[src/rtl/bram_test_pkg.sv]
// Shared definitions for the BRAM read-modify-write-verify engine.
// Holds the controller state encoding and the transform mode selectors.
package bram_test_pkg;

    // Controller states; each word walks RD -> CAP -> WR -> VR -> CHK.
    typedef enum logic [2:0] {
        IDLE = 3'd0,
        RD   = 3'd1,
        CAP  = 3'd2,
        WR   = 3'd3,
        VR   = 3'd4,
        CHK  = 3'd5,
        DONE = 3'd6
    } state_t;

    // Transform selectors for the MODE parameter.
    localparam int MODE_INC = 0;
    localparam int MODE_INV = 1;
    localparam int MODE_PAT = 2;

endpackage

[src/rtl/bram_test_transform.sv]
// Combinational word transform used to derive the value written back.
// Ports:
//   i_orig      - original word read from the BRAM
//   o_expected  - transformed word (increment, invert or fixed pattern)
module bram_test_transform
    import bram_test_pkg::*;
#(
    parameter int                    DATA_WIDTH = 16,
    parameter int                    MODE       = MODE_INC,
    parameter logic [DATA_WIDTH-1:0] PATTERN    = 16'hA5A5
) (
    input  logic [DATA_WIDTH-1:0] i_orig,
    output logic [DATA_WIDTH-1:0] o_expected
);

    // Select the transform; increment wraps naturally at the word width.
    always_comb begin
        o_expected = i_orig;
        case (MODE)
            MODE_INC: o_expected = i_orig + DATA_WIDTH'(1);
            MODE_INV: o_expected = ~i_orig;
            MODE_PAT: o_expected = PATTERN;
            default:  o_expected = i_orig;
        endcase
    end

endmodule

[src/rtl/bram_test_engine.sv]
// Self-sequencing read-modify-write-verify engine for a dual-port BRAM.
// For every address in START_ADDR..END_ADDR it reads the word on port A,
// writes the transformed word on port A, reads it back on port B and
// compares, accumulating an error count and the first failing address.
// Ports:
//   I_CLK, I_NRESET            - clock, asynchronous active-low reset
//   I_START                    - start request (honoured in IDLE/DONE only)
//   O_BUSY, O_DONE, O_PASS     - run status
//   O_ERROR_COUNT              - number of words that failed verify
//   O_FIRST_FAIL_ADDR          - address of the first miscompare (0 if none)
//   O_ADDRESS_A, O_DATA_A,
//   O_WRITE_ENABLE_A, I_DATA_A - BRAM port A (read/write)
//   O_ADDRESS_B, I_DATA_B      - BRAM port B (read only)
module bram_test_engine
    import bram_test_pkg::*;
#(
    parameter int                    DATA_WIDTH = 16,
    parameter int                    ADDR_WIDTH = 10,
    parameter int                    START_ADDR = 0,
    parameter int                    END_ADDR   = 15,
    parameter int                    MODE       = MODE_INC,
    parameter logic [DATA_WIDTH-1:0] PATTERN    = 16'hA5A5
) (
    input  logic                  I_CLK,
    input  logic                  I_NRESET,
    input  logic                  I_START,
    output logic                  O_BUSY,
    output logic                  O_DONE,
    output logic                  O_PASS,
    output logic [ADDR_WIDTH:0]   O_ERROR_COUNT,
    output logic [ADDR_WIDTH-1:0] O_FIRST_FAIL_ADDR,
    output logic [ADDR_WIDTH-1:0] O_ADDRESS_A,
    output logic [DATA_WIDTH-1:0] O_DATA_A,
    output logic                  O_WRITE_ENABLE_A,
    input  logic [DATA_WIDTH-1:0] I_DATA_A,
    output logic [ADDR_WIDTH-1:0] O_ADDRESS_B,
    input  logic [DATA_WIDTH-1:0] I_DATA_B
);

    // Reject address ranges the engine cannot walk and unknown modes.
    if ((END_ADDR < START_ADDR) || (START_ADDR < 0) ||
        (longint'(END_ADDR) >= (longint'(1) << ADDR_WIDTH))) begin : g_bad_range
        $fatal(1, "bram_test_engine: illegal START_ADDR/END_ADDR range");
    end
    if ((MODE < MODE_INC) || (MODE > MODE_PAT)) begin : g_bad_mode
        $fatal(1, "bram_test_engine: illegal MODE");
    end

    localparam logic [ADDR_WIDTH-1:0] LP_START = ADDR_WIDTH'(START_ADDR);
    localparam logic [ADDR_WIDTH-1:0] LP_END   = ADDR_WIDTH'(END_ADDR);

    state_t                  r_state;
    state_t                  w_state_nxt;
    logic [ADDR_WIDTH-1:0]   r_cur_addr,  w_cur_addr_nxt;
    logic [ADDR_WIDTH-1:0]   r_addr_a,    w_addr_a_nxt;
    logic [ADDR_WIDTH-1:0]   r_addr_b,    w_addr_b_nxt;
    // The port A write-data register doubles as the expected-value store:
    // it is loaded once per word in CAP and compared against in CHK.
    logic [DATA_WIDTH-1:0]   r_data_a,    w_data_a_nxt;
    logic                    r_we_a,      w_we_a_nxt;
    logic                    r_busy,      w_busy_nxt;
    logic                    r_done,      w_done_nxt;
    logic                    r_pass,      w_pass_nxt;
    logic [ADDR_WIDTH:0]     r_err_cnt,   w_err_cnt_nxt;
    logic [ADDR_WIDTH-1:0]   r_ffa,       w_ffa_nxt;
    logic [DATA_WIDTH-1:0]   w_expected;
    logic                    w_miscompare;

    bram_test_transform #(
        .DATA_WIDTH (DATA_WIDTH),
        .MODE       (MODE),
        .PATTERN    (PATTERN)
    ) u_transform (
        .i_orig     (I_DATA_A),
        .o_expected (w_expected)
    );

    assign w_miscompare = (I_DATA_B != r_data_a);

    // Next-state and next-output logic; outputs are computed for the state
    // being entered so BRAM addresses are already on the pins in RD and VR.
    always_comb begin
        w_state_nxt    = r_state;
        w_cur_addr_nxt = r_cur_addr;
        w_addr_a_nxt   = r_addr_a;
        w_addr_b_nxt   = r_addr_b;
        w_data_a_nxt   = r_data_a;
        w_we_a_nxt     = 1'b0;
        w_pass_nxt     = r_pass;
        w_err_cnt_nxt  = r_err_cnt;
        w_ffa_nxt      = r_ffa;
        case (r_state)
            IDLE, DONE: begin
                if (I_START) begin
                    w_state_nxt    = RD;
                    w_cur_addr_nxt = LP_START;
                    w_addr_a_nxt   = LP_START;
                    w_err_cnt_nxt  = '0;
                    w_ffa_nxt      = '0;
                    w_pass_nxt     = 1'b0;
                end else begin
                    w_state_nxt    = r_state;
                end
            end
            RD: w_state_nxt = CAP;
            CAP: begin
                // Read data for the RD address is valid during this cycle.
                w_state_nxt  = WR;
                w_data_a_nxt = w_expected;
                w_we_a_nxt   = 1'b1;
            end
            WR: begin
                w_state_nxt  = VR;
                w_addr_b_nxt = r_cur_addr;
            end
            VR: w_state_nxt = CHK;
            CHK: begin
                if (w_miscompare) begin
                    if (r_err_cnt == '0) begin
                        w_ffa_nxt = r_cur_addr;
                    end else begin
                        w_ffa_nxt = r_ffa;
                    end
                    w_err_cnt_nxt = r_err_cnt + (ADDR_WIDTH+1)'(1);
                end else begin
                    w_err_cnt_nxt = r_err_cnt;
                end
                if (r_cur_addr == LP_END) begin
                    w_state_nxt = DONE;
                    w_pass_nxt  = (w_err_cnt_nxt == '0);
                end else begin
                    w_state_nxt    = RD;
                    w_cur_addr_nxt = r_cur_addr + ADDR_WIDTH'(1);
                    w_addr_a_nxt   = r_cur_addr + ADDR_WIDTH'(1);
                end
            end
            default: w_state_nxt = IDLE;
        endcase
        w_busy_nxt = (w_state_nxt != IDLE) && (w_state_nxt != DONE);
        w_done_nxt = (w_state_nxt == DONE);
    end

    // State and output registers; reset clears everything, including the
    // write enable, without waiting for a clock edge.
    always_ff @(posedge I_CLK or negedge I_NRESET) begin
        if (!I_NRESET) begin
            r_state    <= IDLE;
            r_cur_addr <= '0;
            r_addr_a   <= '0;
            r_addr_b   <= '0;
            r_data_a   <= '0;
            r_we_a     <= 1'b0;
            r_busy     <= 1'b0;
            r_done     <= 1'b0;
            r_pass     <= 1'b0;
            r_err_cnt  <= '0;
            r_ffa      <= '0;
        end else begin
            r_state    <= w_state_nxt;
            r_cur_addr <= w_cur_addr_nxt;
            r_addr_a   <= w_addr_a_nxt;
            r_addr_b   <= w_addr_b_nxt;
            r_data_a   <= w_data_a_nxt;
            r_we_a     <= w_we_a_nxt;
            r_busy     <= w_busy_nxt;
            r_done     <= w_done_nxt;
            r_pass     <= w_pass_nxt;
            r_err_cnt  <= w_err_cnt_nxt;
            r_ffa      <= w_ffa_nxt;
        end
    end

    assign O_BUSY            = r_busy;
    assign O_DONE            = r_done;
    assign O_PASS            = r_pass;
    assign O_ERROR_COUNT     = r_err_cnt;
    assign O_FIRST_FAIL_ADDR = r_ffa;
    assign O_ADDRESS_A       = r_addr_a;
    assign O_DATA_A          = r_data_a;
    assign O_WRITE_ENABLE_A  = r_we_a;
    assign O_ADDRESS_B       = r_addr_b;

endmodule

[config.mk]
export PLATFORM = asap7
export DESIGN_NAME = bram_test_engine
export DESIGN_NICKNAME = d
export VERILOG_FILES = /design/src/rtl/bram_test_pkg.sv /design/src/rtl/bram_test_transform.sv /design/src/rtl/bram_test_engine.sv
export SDC_FILE = /design/constraint.sdc
export NUM_CORES = 1
export LEC_CHECK = 0
export BUFFER_PORTS_ARGS = -buffer_cell BUFx2_ASAP7_75t_R
export CAP_MARGIN = 5
export CORE_UTILIZATION = 35
export CORNER = TC
export DETAILED_ROUTE_END_ITERATION = 6
export GPL_TIMING_DRIVEN = 0
export PLACE_DENSITY = 0.61
export SLEW_MARGIN = 20
export SYNTH_ARGS = -nofsm -noshare
export SYNTH_HDL_FRONTEND = slang
export SYNTH_SLANG_ARGS = --single-unit
[constraint.sdc]
# times in ps, capacitances in fF
create_clock -name I_CLK -period 620 [get_ports I_CLK]
set_clock_uncertainty 15 [all_clocks]
set_input_delay 0 -clock I_CLK [delete_from_list [all_inputs] [get_ports I_CLK]]
set_output_delay 0 -clock I_CLK [all_outputs]
set_load 1 [all_outputs]
-- Word-level counts from Yosys, hierarchy flattened
Cells that the tools add are included.
- register bits: 64
- latch bits: 0
- RAM bits: 0
- bits in read-only memories: 0
- logic and storage cells: 56
- memories: 0
- add/sub/neg operators: 3
- multiply operators: 0
- div/mod/pow operators: 0
- magnitude comparators: 0
- eq/ne operators: 15
- shift-type cells: 0
- multiplexer cells: 17
- bitwise gates (word level): 0
- reduce and logical (&&, ||, !) cells: 11
- operators by type and width (cell ; number):
    $mux W10 ; 4
    $pmux W10 S2 ; 2
    $mux W11 ; 3
    $logic_not A11 Y1 ; 2
    $pmux W11 S2 ; 1
    $pmux W3 S6 ; 1
    $add A16 B1 Y16 const B ; 1
    $ne A16 B16 Y1 ; 1
    $eq A3 B3 Y1 const B ; 4
    $add A11 B1 Y11 const B ; 1
    $add A10 B1 Y10 const B ; 1
    $eq A10 B4 Y1 const B ; 1
    $ne A2 B2 Y1 const B ; 5
    $eq A3 B2 Y1 const B ; 2
    $mux W3 ; 2
    $reduce_and A3 Y1 ; 2
    $reduce_and A4 Y1 ; 1
    $eq A3 B1 Y1 const B ; 1
    $logic_not A3 Y1 ; 1
    $mux W1 ; 3
    $ne A3 B3 Y1 const B ; 1
    $reduce_bool A3 Y1 ; 1
    $pmux W1 S2 ; 1
    $reduce_and A2 Y1 ; 1
    3 further kinds ; 3

-- Logic depth before layout (Yosys ltp)
Gate-level depths: netlist of the first run.
- depth in word-level cells: 6
- gate-level depth with buffers: 8
- depth with buffers taken out: 6

-- Modules after synthesis
Synthesis of the first run repeated with hierarchy kept, for this count alone.
- cells, all modules: 429
- area total of the unflattened synthesis: 58.772 um2
- modules (own cells, without submodules) (module ; times used ; cells an instance ; area each (um2)):
    bram_test_engine ; 1 ; 394 ; 53.815
    bram_test_transform ; 1 ; 35 ; 4.957

-- Least setup slack after synthesis of the first run
Ideal clock, no wire load.
- path kind: flip-flop to flip-flop
- start point: register O_ADDRESS_A[0] (netlist name)
- end point: register r_addr_a[9] (netlist: O_ADDRESS_A[9])
- arrival: 312.1 ps
- data required time: 586.4 ps
- slack: 274.3 ps
- stages on the path, launching flop included: 9
- buffers on the path: 2
- period minus slack after synthesis: 345.7 ps
- cells stage by stage: DFFASRHQNx1 -> BUFx6f -> OR4x1 -> OR5x1 -> BUFx3 -> AOI21x1 -> OR5x1 -> XNOR2x1 -> AND2x4
- RTL lines (what ; RTL line ; RTL):
    end signal, assigned ; bram_test_engine.sv:161 ; r_addr_a <= w_addr_a_nxt;
    end, declared ; bram_test_engine.sv:55 ; logic [ADDR_WIDTH-1:0] r_addr_a, w_addr_a_nxt;

==> results by group, run 1 <==
Routing
  – Post-route antenna net violation count: 0
  – Initial drt markers: 104
  – DR WL/cell: 1.70 µm
  – Via density: 6.05
  – Via Count: 4,448
  – Number of remaining DRC errors: 0
  – Detailed Routing Iterations Pass 1: 4
  – Final WL: 1250 µm

Run status
  – Status: completed

Timing
  – Post-route setup TNS: 0 ps
  – RSZ-0062 raised after global routing: no
  – Final setup violation count: 0
  – Slew of the pin with the lowest slew margin: 116 ps
  – Period utilization: 60.7%
  – Peak Freq: 2.66 GHz
  – Slew margin rel.: 63.8%
  – Period minus WS final: 376 ps
  – Final hold violations: 0
  – Max-slew violations: 0

Global routing
  – GRT Total Usage: 7.41%
  – Overflow after GRT: 0
  – Vias in the first global route: 4,268
  – Global-route wire length before repair: 2040 µm
  – Largest net degree at the start of global routing: 65

Clock network
  – Reg clk slew, reported paths: 22 ps
  – CTS tree: done
  – Root Driver: BUFx4
  – CTS H-tree depth: 3
  – Skew-Pair Late Insertion Delay: 62 ps
  – Longest Clk Path Bufs: 2
  – TritonCTS sink count: 64
  – CTS Buf Count: 9

Worst setup path
  – Critical path startpoint category: register
  – Worst r2r src: O_ADDRESS_A[3]
  – WS Path Type: register to register
  – Worst Path Max Fanout: 9
  – Cell depth of the worst flop-to-flop path: 7
  – Crit end category: register
  – RR Endpoint: O_ADDRESS_A[9]
  – Crit path capture: O_ADDRESS_A[9]
  – Worst path required time: 654 ps
  – CP arrival: 410 ps
  – Reg2Reg Setup Slack: 244 ps
  – CP startpoint: O_ADDRESS_A[3]

Final layout
  – Most frequent cells in the layout: BUFx2, INVx1, DFFASRHQNx1, TIEHIx1, OA21x2
  – Most common cell after layout, fill and taps aside: BUFx2
  – FILL cells: 822
  – Final nets: 673
  – Layout cell share with drive strength beyond 1: 44.2%
  – Multi-input gate area: 26.5 µm²
  – Diodes inserted: 0
  – Reg area: 24.3 µm²
  – Non-filler cells, final: 735
  – Area Overhead vs Synth: 34.5%

Logic synthesis
  – #FFs+latches synth: 64
  – Warnings, synthesis: 1
  – Main combinational cell family by area after synthesis: simple AND/OR/NAND/NOR gates
  – Synth unique cells: 32
  – Area share of and/or/nand/nor cells after synthesis: 23.7%
  – Seq/Total Area, Yosys: 43.5%
  – Synth Instances: 401
  – Post-Syn Area: 55.7 µm²
  – Post-synthesis compound-gate area fraction: 16.1%
  – Xor/xnor cell area share of the yosys netlist: 7.80%
  – Avg Cell Area, Syn: 0.139 µm²
  – Adder-cell share of the synthesized area: 0%

Place
  – PortBufs: 95
  – Placed insts: 651
  – Hpwl dp: 897 µm
  – Final Wtd Congestion: 0.569

Die
  – Rows: 46
  – Core area: 156 µm²
  – Die width: 14.6 µm
  – I/O pins: 96
  – Die height: 14.6 µm
  – Die Footprint: 214 µm²
  – Initial core utilization: 35.7%

Power and ir drop
  – Leak Pwr: 64.2 nW
  – Total power per unit cell area: 2950 nW/µm²
  – VDD IR max: 0.000852 V

Flow run
  – Number of max-cap violations: 0

Min path
  – Worst hold path class: input port to register
## flip-flops by register name, summed over array words and instances (netlist names)
register / cells
r_state: 3
O_DONE: 1
O_ADDRESS_B: 10
O_ERROR_COUNT: 11
O_WRITE_ENABLE_A: 1
O_PASS: 1
O_DATA_A: 16
O_ADDRESS_A: 10
O_FIRST_FAIL_ADDR: 10
O_BUSY: 1
## worst max-delay path: stages, from the launching register on
cell and delay, ps:
DFFASRHQNx1 83, OR4x1 56, OR5x1 49, BUFx3 27
AOI21x1 40, OR5x1 44, XNOR2x1 25, AND2x4 20
## worst min-delay path by stage
stage	from	to	slack, ps	cells after the start
3_3_place_gp	I_DATA_A[0]	O_DATA_A[0]	22	3
6_report	I_DATA_A[8]	O_DATA_A[8]	5	5
5_1_grt	I_DATA_A[8]	O_DATA_A[8]	1	5
3_5_place_dp	I_DATA_A[0]	O_DATA_A[0]	22	3
2_1_floorplan	I_NRESET	O_ADDRESS_A[0]	-36	0
4_1_cts	I_DATA_A[8]	O_DATA_A[8]	2	5
## cell families (layout without fill, tap and decap cells)
family | Yosys count | in the layout
buffers and inverters | 93 | 272
AND/OR/NAND/NOR | 133 | 133
AO/OA/AOI/OAI | 83 | 83
XOR/XNOR | 27 | 27
other | 1 | 64
flip-flops | 64 | 64
## report_power, final
group	switching [W]	internal, W
clock network	0.0000435	0.0000502
logic	0.0000137	0.0000174
registers	0.00000202	0.0000940
total	0.0000593	0.000162
## repair_timing
action,CTS,global route
hold buffers,67,1
hold endpoints to repair,85,2
setup buffers,0,0
## cell usage after synthesis
| cell | n | area (µm²) |
|---|---|---|
| OA21x2 | 29 | 2.96 |
| BUFx3 | 2 | 0.175 |
| AND2x4 | 3 | 0.437 |
| AO221x1 | 2 | 0.292 |
| OR3x2 | 1 | 0.102 |
| OR2x2 | 5 | 0.437 |
| BUFx6f | 1 | 0.146 |
| DFFASRHQNx1 | 64 | 24.3 |
| AND2x2 | 11 | 0.962 |
| OAI21x1 | 18 | 2.10 |
| INVx4 | 1 | 0.0875 |
| TIEHIx1 | 1 | 0.0437 |
| OR3x1 | 14 | 1.22 |
| AOI22x1 | 2 | 0.292 |
| AO32x1 | 2 | 0.233 |
| AOI21x1 | 10 | 1.17 |
| NOR2x1 | 13 | 1.14 |
| XNOR2x1 | 1 | 0.175 |
| NAND2x1 | 26 | 2.27 |
| AO21x1 | 15 | 1.31 |
| OA211x2 | 4 | 0.467 |
| OR5x1 | 2 | 0.233 |
| BUFx2 | 21 | 1.53 |
| INVx1 | 68 | 2.97 |
| OA22x2 | 1 | 0.146 |
| NAND3x1 | 11 | 1.76 |
| OR4x1 | 9 | 0.919 |
| AND3x1 | 18 | 1.57 |
| AND4x1 | 15 | 1.53 |
| AND5x1 | 5 | 0.583 |
| XNOR2x2 | 4 | 0.642 |
| XOR2x2 | 22 | 3.53 |
## per-layer routing
| layer | global-route usage (%) | vias up | wire [µm] |
|---|---|---|---|
| M1 | - | 1731 | - |
| M2 | 15.7 | 2421 | 468 |
| M3 | 14.7 | 250 | 611 |
| M4 | 3.29 | 46 | 134 |
| M5 | 2.50 | 0 | 36 |
| M6 | 0 | 0 | 0 |
| M7 | 0 | - | 0 |
## per-stage QoR
step	total power, W	hold WS [ps]	worst slack [ps]	cell area [µm²]	utilization, %
floorplan	0.000112	-36.2	274	58.5	-
global placement	0.000123	21.9	244	68.1	43.6
detailed placement	0.000123	22.2	242	68.1	43.6
CTS	0.000222	2.24	240	74.9	47.9
global route	0.000229	1.22	229	75.0	48.0
finish	0.000221	4.75	244	75.0	48.0
## layout make-up
class	count	area share, %
Buffer	24	2.47
Clock buffer	15	2.30
Clock inverter	1	0.117
Inverter	69	4.08
Multi-Input combinational cell	243	35.3
Sequential cell	64	32.4
Tap cell	92	3.58
Tie cell	64	3.73
Timing Repair Buffer	163	16.0
Power figures use the tool's default switching activity.
==> inputs of run 2 (changes only) <==
--- a/config.mk
+++ b/config.mk
@@ -11,7 +11,7 @@
 export CORNER = TC
 export DETAILED_ROUTE_END_ITERATION = 6
 export GPL_TIMING_DRIVEN = 0
-export PLACE_DENSITY = 0.61
+export PLACE_DENSITY = 0.63
 export SLEW_MARGIN = 20
 export SYNTH_ARGS = -nofsm -noshare
 export SYNTH_HDL_FRONTEND = slang
==> constraint.sdc (replaced) <==
# times in ps, capacitances in fF
create_clock -name I_CLK -period 311 [get_ports I_CLK]
set_clock_uncertainty 15 [all_clocks]
set_input_delay 0 -clock I_CLK [delete_from_list [all_inputs] [get_ports I_CLK]]
set_output_delay 0 -clock I_CLK [all_outputs]
set_load 1 [all_outputs]
==> run 2 against run 1 <==
  * The run now ends with negative setup slack unresolved
  * Largest cell class unchanged
  * Global-route usage is 0.11 points higher
  * Final cell count increased by 1.9%
  * Critical path depth unchanged
  * Combinational power increased by 100%
  * First-iteration DRC count is 38% lower
==> results by group, run 2 (synthesized netlist as in run 1, its figures left out) <==
Timing
  – Slew of the pin with the lowest slew margin: 98.5 ps
  – Period minus WS final: 319 ps
  – Worst Slack Setup Final: -8.06 ps
  – Final hold violations: 0
  – Final setup violation count: 4
  – RSZ-0062 raised after global routing: yes
  – Period utilization: 103%
  – Peak Freq: 3.13 GHz
  – Max-slew violations: 0
  – Slew margin rel.: 69.2%

Worst setup path
  – Crit end category: register
  – WS Path Type: register to register
  – Worst Path Max Fanout: 6
  – CP arrival: 352 ps
  – Cell depth of the worst flop-to-flop path: 7
  – Max incr delay on CP: 58 ps
  – Reg2Reg Setup Slack: -8 ps
  – CP Cell Sequence: BUFx3 -> OR4x1 -> OR5x1 -> AOI21x1 -> OR5x1 -> XNOR2x1 -> AND2x4
  – Critical path startpoint category: register
  – Worst path slowest cell: DFFASRHQNx1
  – Worst path required time: 344 ps
  – CP dominant cell by count: OR5x1

Routing
  – Post-route antenna net violation count: 0
  – Final WL: 1300 µm
  – Number of remaining DRC errors: 0
  – Via Count: 4,558
  – Via density: 6.09
  – Detailed Routing Iterations Pass 1: 3
  – DR WL/cell: 1.74 µm
  – Initial drt markers: 65

Run status
  – Failing checks: negative setup slack
  – Status: complete, but fails checks

Global routing
  – Global-route wire length before repair: 2070 µm
  – GRT Total Usage: 7.52%
  – Vias in the first global route: 4,385
  – Overflow after GRT: 0
  – Largest net degree at the start of global routing: 65

Final layout
  – Area Overhead vs Synth: 39.1%
  – Final nets: 687
  – Diodes inserted: 0
  – Max FFs per register: 16
  – Non-filler cells, final: 749
  – Most common cell after layout, fill and taps aside: BUFx2
  – Design Area, Final: 77.5 µm²
  – Most frequent cells in the layout: BUFx2, INVx1, DFFASRHQNx1, TIEHIx1, OA21x2
  – Layout cell share with drive strength beyond 1: 46.4%

Clock network
  – CTS tree: done
  – Longest Clk Path Bufs: 2
  – TritonCTS sink count: 64
  – CTS H-tree depth: 3
  – CTS Buf Count: 9
  – Skew-Pair Late Insertion Delay: 61 ps
  – Root Driver: BUFx4
  – Reg clk slew, reported paths: 22 ps

Min path
  – Worst hold path class: input port to register
  – Hold Path Stages: 6

Power and ir drop
  – Leak Pwr: 70.3 nW
  – VDD IR max: 0.00194 V
  – Total power per unit cell area: 5840 nW/µm²

Die
  – Rows: 46
  – I/O pins: 96
  – Die height: 14.6 µm
  – Die width: 14.6 µm
  – Die Footprint: 214 µm²
  – Core area: 156 µm²
  – Initial core utilization: 35.7%

Place
  – Placed instance area: 68.2 µm²
  – Hpwl dp: 900 µm
  – PortBufs: 95
  – Placed insts: 651
  – Final Wtd Congestion: 0.547

Flow run
  – Number of max-cap violations: 0
==> run 2: cell count changes in the layout (fill, tap and decap cells not counted), sizes merged <==
cell  previous run  this run
BUF            202       216
==> run 2: final timing paths <==
kind                                 from               end
min                           I_DATA_A[1]       O_DATA_A[1]
min reg2reg                  O_DATA_A[10]      O_DATA_A[10]
max                        O_ADDRESS_A[1]    O_ADDRESS_A[9]
max reg2reg                O_ADDRESS_A[1]    O_ADDRESS_A[9]
max in group asynchronous        I_NRESET  O_ERROR_COUNT[3]
min in group asynchronous        I_NRESET    O_ADDRESS_B[1]
==> run 2: where the power goes <==
part | internal (W) | switching (W)
Combinational | 0.0000349 | 0.0000282
Sequential | 0.000187 | 0.00000394
Clock | 0.000112 | 0.0000859
==> run 2: layout make-up <==
| class | count | area, µm² |
|---|---|---|
| Timing Repair Buffer | 180 | 13.9 |
| Buffer | 21 | 1.78 |
| Clock buffer | 15 | 1.90 |
| Multi-Input combinational cell | 243 | 27.0 |
| Clock inverter | 1 | 0.0729 |
| Tap cell | 92 | 2.68 |
| Inverter | 69 | 3.09 |
| Sequential cell | 64 | 24.3 |
| Fill cell | 818 | 78.8 |
| Tie cell | 64 | 2.80 |
==> run 2: timing repair <==
action / CTS / global route
hold buffers: 56 / 0
endpoints found under the hold margin: 85 / 0
cloned: 0 / 1
setup endpoints to repair: 41 / 28
setup buffers: 18 / 10
pin swaps: 5 / 6
==> run 2: per-layer routing <==
| metal | global-route usage, % | wire length [µm] | vias to the layer above |
|---|---|---|---|
| M7 | 0 | 0 | - |
| M6 | 0 | 0 | 0 |
| M1 | - | - | 1760 |
| M4 | 2.74 | 127 | 41 |
| M3 | 14.9 | 630 | 249 |
| M5 | 2.44 | 35 | 0 |
| M2 | 16.7 | 509 | 2508 |
==> run 2: through the flow <==
stage / utilization [%] / total power [W] / hold WS, ps / worst slack [ps] / setup TNS, ps
finish: 49.6 / 0.000453 / 4.48 / -8.06 / -18.6
global route: 49.6 / 0.000468 / 1.44 / -18.3 / -95.6
CTS: 48.9 / 0.000455 / 1.25 / -18.3 / -50.2
detailed placement: 43.6 / 0.000245 / 22.1 / -54.3 / -742
global placement: 43.6 / 0.000245 / 21.8 / -52.6 / -731
floorplan: - / 0.000224 / -36.2 / -27.0 / -101
==> run 2: critical path: cells and delay by family, from the launching register on <==
family	cells	cell delay, ps
buffers and inverters	1	26
flip-flops	1	58
AND/OR/NAND/NOR	4	149
XOR/XNOR	1	25
AO/OA/AOI/OAI	1	31
==> inputs of run 3 (changes only) <==
--- a/config.mk
+++ b/config.mk
@@ -5,13 +5,14 @@
 export SDC_FILE = /design/constraint.sdc
 export NUM_CORES = 1
 export LEC_CHECK = 0
+export ABC_AREA = 1
 export BUFFER_PORTS_ARGS = -buffer_cell BUFx2_ASAP7_75t_R
 export CAP_MARGIN = 5
 export CORE_UTILIZATION = 35
 export CORNER = TC
 export DETAILED_ROUTE_END_ITERATION = 6
 export GPL_TIMING_DRIVEN = 0
-export PLACE_DENSITY = 0.63
+export PLACE_DENSITY = 0.62
 export SLEW_MARGIN = 20
 export SYNTH_ARGS = -nofsm -noshare
 export SYNTH_HDL_FRONTEND = slang
==> run 3 against run 2 <==
  * Maximum frequency up 3.1%
  * Sequential power increased by 61%
  * The flow now finishes without violations
  * Critical endpoint is now O_PASS
  * Combinational power rose to 11 times the previous value
==> results by group, run 3 <==
Run status
  – Status: completed

Die
  – Rows: 48
  – Die Footprint: 232 µm²
  – Initial core utilization: 36.0%
  – I/O pins: 96
  – Core area: 171 µm²
  – Die width: 15.2 µm
  – Die height: 15.2 µm

Worst setup path
  – WS Path Type: register to register
  – Worst Path Max Fanout: 5
  – RR Endpoint: O_PASS
  – CP arrival: 341 ps
  – Reg2Reg Setup Slack: 2 ps
  – Crit end category: register
  – CP startpoint: O_DATA_A[4]
  – Worst r2r src: O_DATA_A[4]
  – Critical path startpoint category: register
  – Cell depth of the worst flop-to-flop path: 10
  – Crit path capture: O_PASS
  – Worst path required time: 343 ps

Power and ir drop
  – Total power per unit cell area: 13,700 nW/µm²
  – Leak Pwr: 67.1 nW
  – VDD IR max: 0.00315 V
  – Power, Total: 0.00117 W

Final layout
  – Diodes inserted: 0
  – Layout cell share with drive strength beyond 1: 43.3%
  – Most frequent cells in the layout: BUFx2, INVx1, DFFASRHQNx1, TIEHIx1, NOR2x1
  – FILL cells: 878
  – Most common cell after layout, fill and taps aside: BUFx2
  – Max FFs per register: 16
  – Multi-input gate area: 33.2 µm²
  – Final nets: 762
  – Area Overhead vs Synth: 38.5%
  – Reg area: 24.3 µm²
  – Non-filler cells, final: 828
  – Fin util: 49.8%

Timing
  – Post-route setup TNS: 0 ps
  – Final setup violation count: 0
  – RSZ-0062 raised after global routing: yes
  – Max-slew violations: 0
  – Final hold violations: 0
  – Peak Freq: 3.23 GHz
  – Period utilization: 99.5%
  – Period minus WS final: 309 ps
  – Slew margin rel.: 70.9%
  – Worst hold slack: 3.78 ps
  – Slew of the pin with the lowest slew margin: 93.2 ps

Clock network
  – CTS tree: done
  – CTS H-tree depth: 3
  – Longest Clk Path Bufs: 2
  – Root Driver: BUFx4
  – TritonCTS sink count: 64
  – CTS Buf Count: 9
  – Skew-Pair Late Insertion Delay: 64 ps
  – Reg clk slew, reported paths: 23 ps

Routing
  – Initial drt markers: 50
  – Final WL: 1330 µm
  – Via density: 5.79
  – Number of remaining DRC errors: 0
  – Via Count: 4,793
  – DR WL/cell: 1.61 µm
  – Post-route antenna net violation count: 0
  – Detailed Routing Iterations Pass 1: 3

Logic synthesis
  – Warnings, synthesis: 1
  – #FFs+latches synth: 64
  – Most frequent cell after synthesis: INVx1
  – Post-synth top cells: INVx1, DFFASRHQNx1, NOR2x1
  – Post-Syn Area: 61.4 µm²
  – Main synth FF type: DFFASRHQNx1
  – Seq/Total Area, Yosys: 39.5%
  – Post-synthesis async set-or-reset flop share: 100%
  – Synth Instances: 446
  – Synth unique cells: 33
  – Post-synth top area cell: DFFASRHQNx1
  – Avg Cell Area, Syn: 0.138 µm²
  – Largest cells by area after synthesis: DFFASRHQNx1, NOR2x1, XOR2x2
  – Post-synth top area share: 39.5%

Min path
  – Worst hold path class: input port to register
  – Hold Path Stages: 6

Place
  – PortBufs: 95
  – Final Wtd Congestion: 0.556
  – Hpwl dp: 988 µm
  – Placed insts: 700

Global routing
  – Global-route wire length before repair: 2110 µm
  – Vias in the first global route: 4,564
  – Overflow after GRT: 0
  – GRT Total Usage: 7.18%
  – Largest net degree at the start of global routing: 65

Flow run
  – Number of max-cap violations: 0
[run 3: critical path, cell delays in order (launching register included)]
cell and delay [ps]:
DFFASRHQNx1 72, XOR2x2 37, NAND2x1 14, NOR2x1 17, NAND2x2 28, NOR2x2 28, NAND2x1 19, OAI21x1 17
NOR3x1 19, NAND2x1 12, OAI21x1 12
[run 3: kinds of logic (layout without fill, tap and decap cells)]
group	after synthesis	after routing	synth area share, %
simple gates	156	157	25.4
xor+xnor	43	43	11.3
compound gates	93	93	16.6
flops	64	64	39.5
buf+inv	89	311	7.15
other cells	1	64	0.0712
[run 3: metal layers]
| layer | up-vias | part of all wire (%) | track usage, % | routed length [µm] |
|---|---|---|---|---|
| M7 | - | 0 | 0 | 0 |
| M1 | 1916 | - | - | - |
| M6 | 0 | 0 | 0 | 0 |
| M5 | 0 | 2.5 | 2.16 | 33 |
| M3 | 219 | 50 | 14.9 | 667 |
| M2 | 2617 | 38 | 14.9 | 503 |
| M4 | 41 | 9.7 | 3.11 | 129 |
[run 3: per-stage QoR]
stage,setup slack (ps),cell area (µm²)
floorplan,-0.538,64.2
global placement,-21.7,73.9
detailed placement,-24.8,73.9
CTS,-5.87,83.1
global route,-8.87,85.0
finish,1.57,85.0
[run 3: worst min-delay path by stage]
| stage | startpoint | to | slack (ps) |
|---|---|---|---|
| final | I_DATA_A[10] | O_DATA_A[10] | 4 |
| after global routing | I_START | O_DONE | 2 |
| after CTS | I_DATA_A[10] | O_DATA_A[10] | 1 |
| after detailed placement | I_DATA_A[10] | O_DATA_A[10] | 14 |
| after global placement | I_DATA_A[10] | O_DATA_A[10] | 13 |
| after floorplan | I_NRESET | O_ADDRESS_A[0] | -36 |
[run 3: where the power goes]
| part | switching (W) | leakage, nW | total [W] | internal (W) |
|---|---|---|---|---|
| logic | 0.000328 | 55.3 | 0.000683 | 0.000355 |
| registers | 0.0000491 | 9.81 | 0.000308 | 0.000259 |
| clock network | 0.000102 | 1.93 | 0.000174 | 0.0000723 |
| total | 0.000479 | 67.1 | 0.00117 | 0.000686 |
[run 3: timing repair]
item,CTS,global route
endpoints found under the hold margin,98,0
setup endpoints to repair,21,22
hold buffers,69,0
cloned,1,0
setup buffers,26,16
pin swaps,7,12
[run 3: area by class of cell]
cell class | count | area share (%)
Sequential cell | 64 | 28.5
Multi-Input combinational cell | 293 | 39.1
Clock buffer | 10 | 1.29
Tie cell | 64 | 3.29
Buffer | 11 | 1.20
Timing Repair Buffer | 206 | 18.5
Inverter | 78 | 4.20
Clock inverter | 6 | 0.617
Tap cell | 96 | 3.29
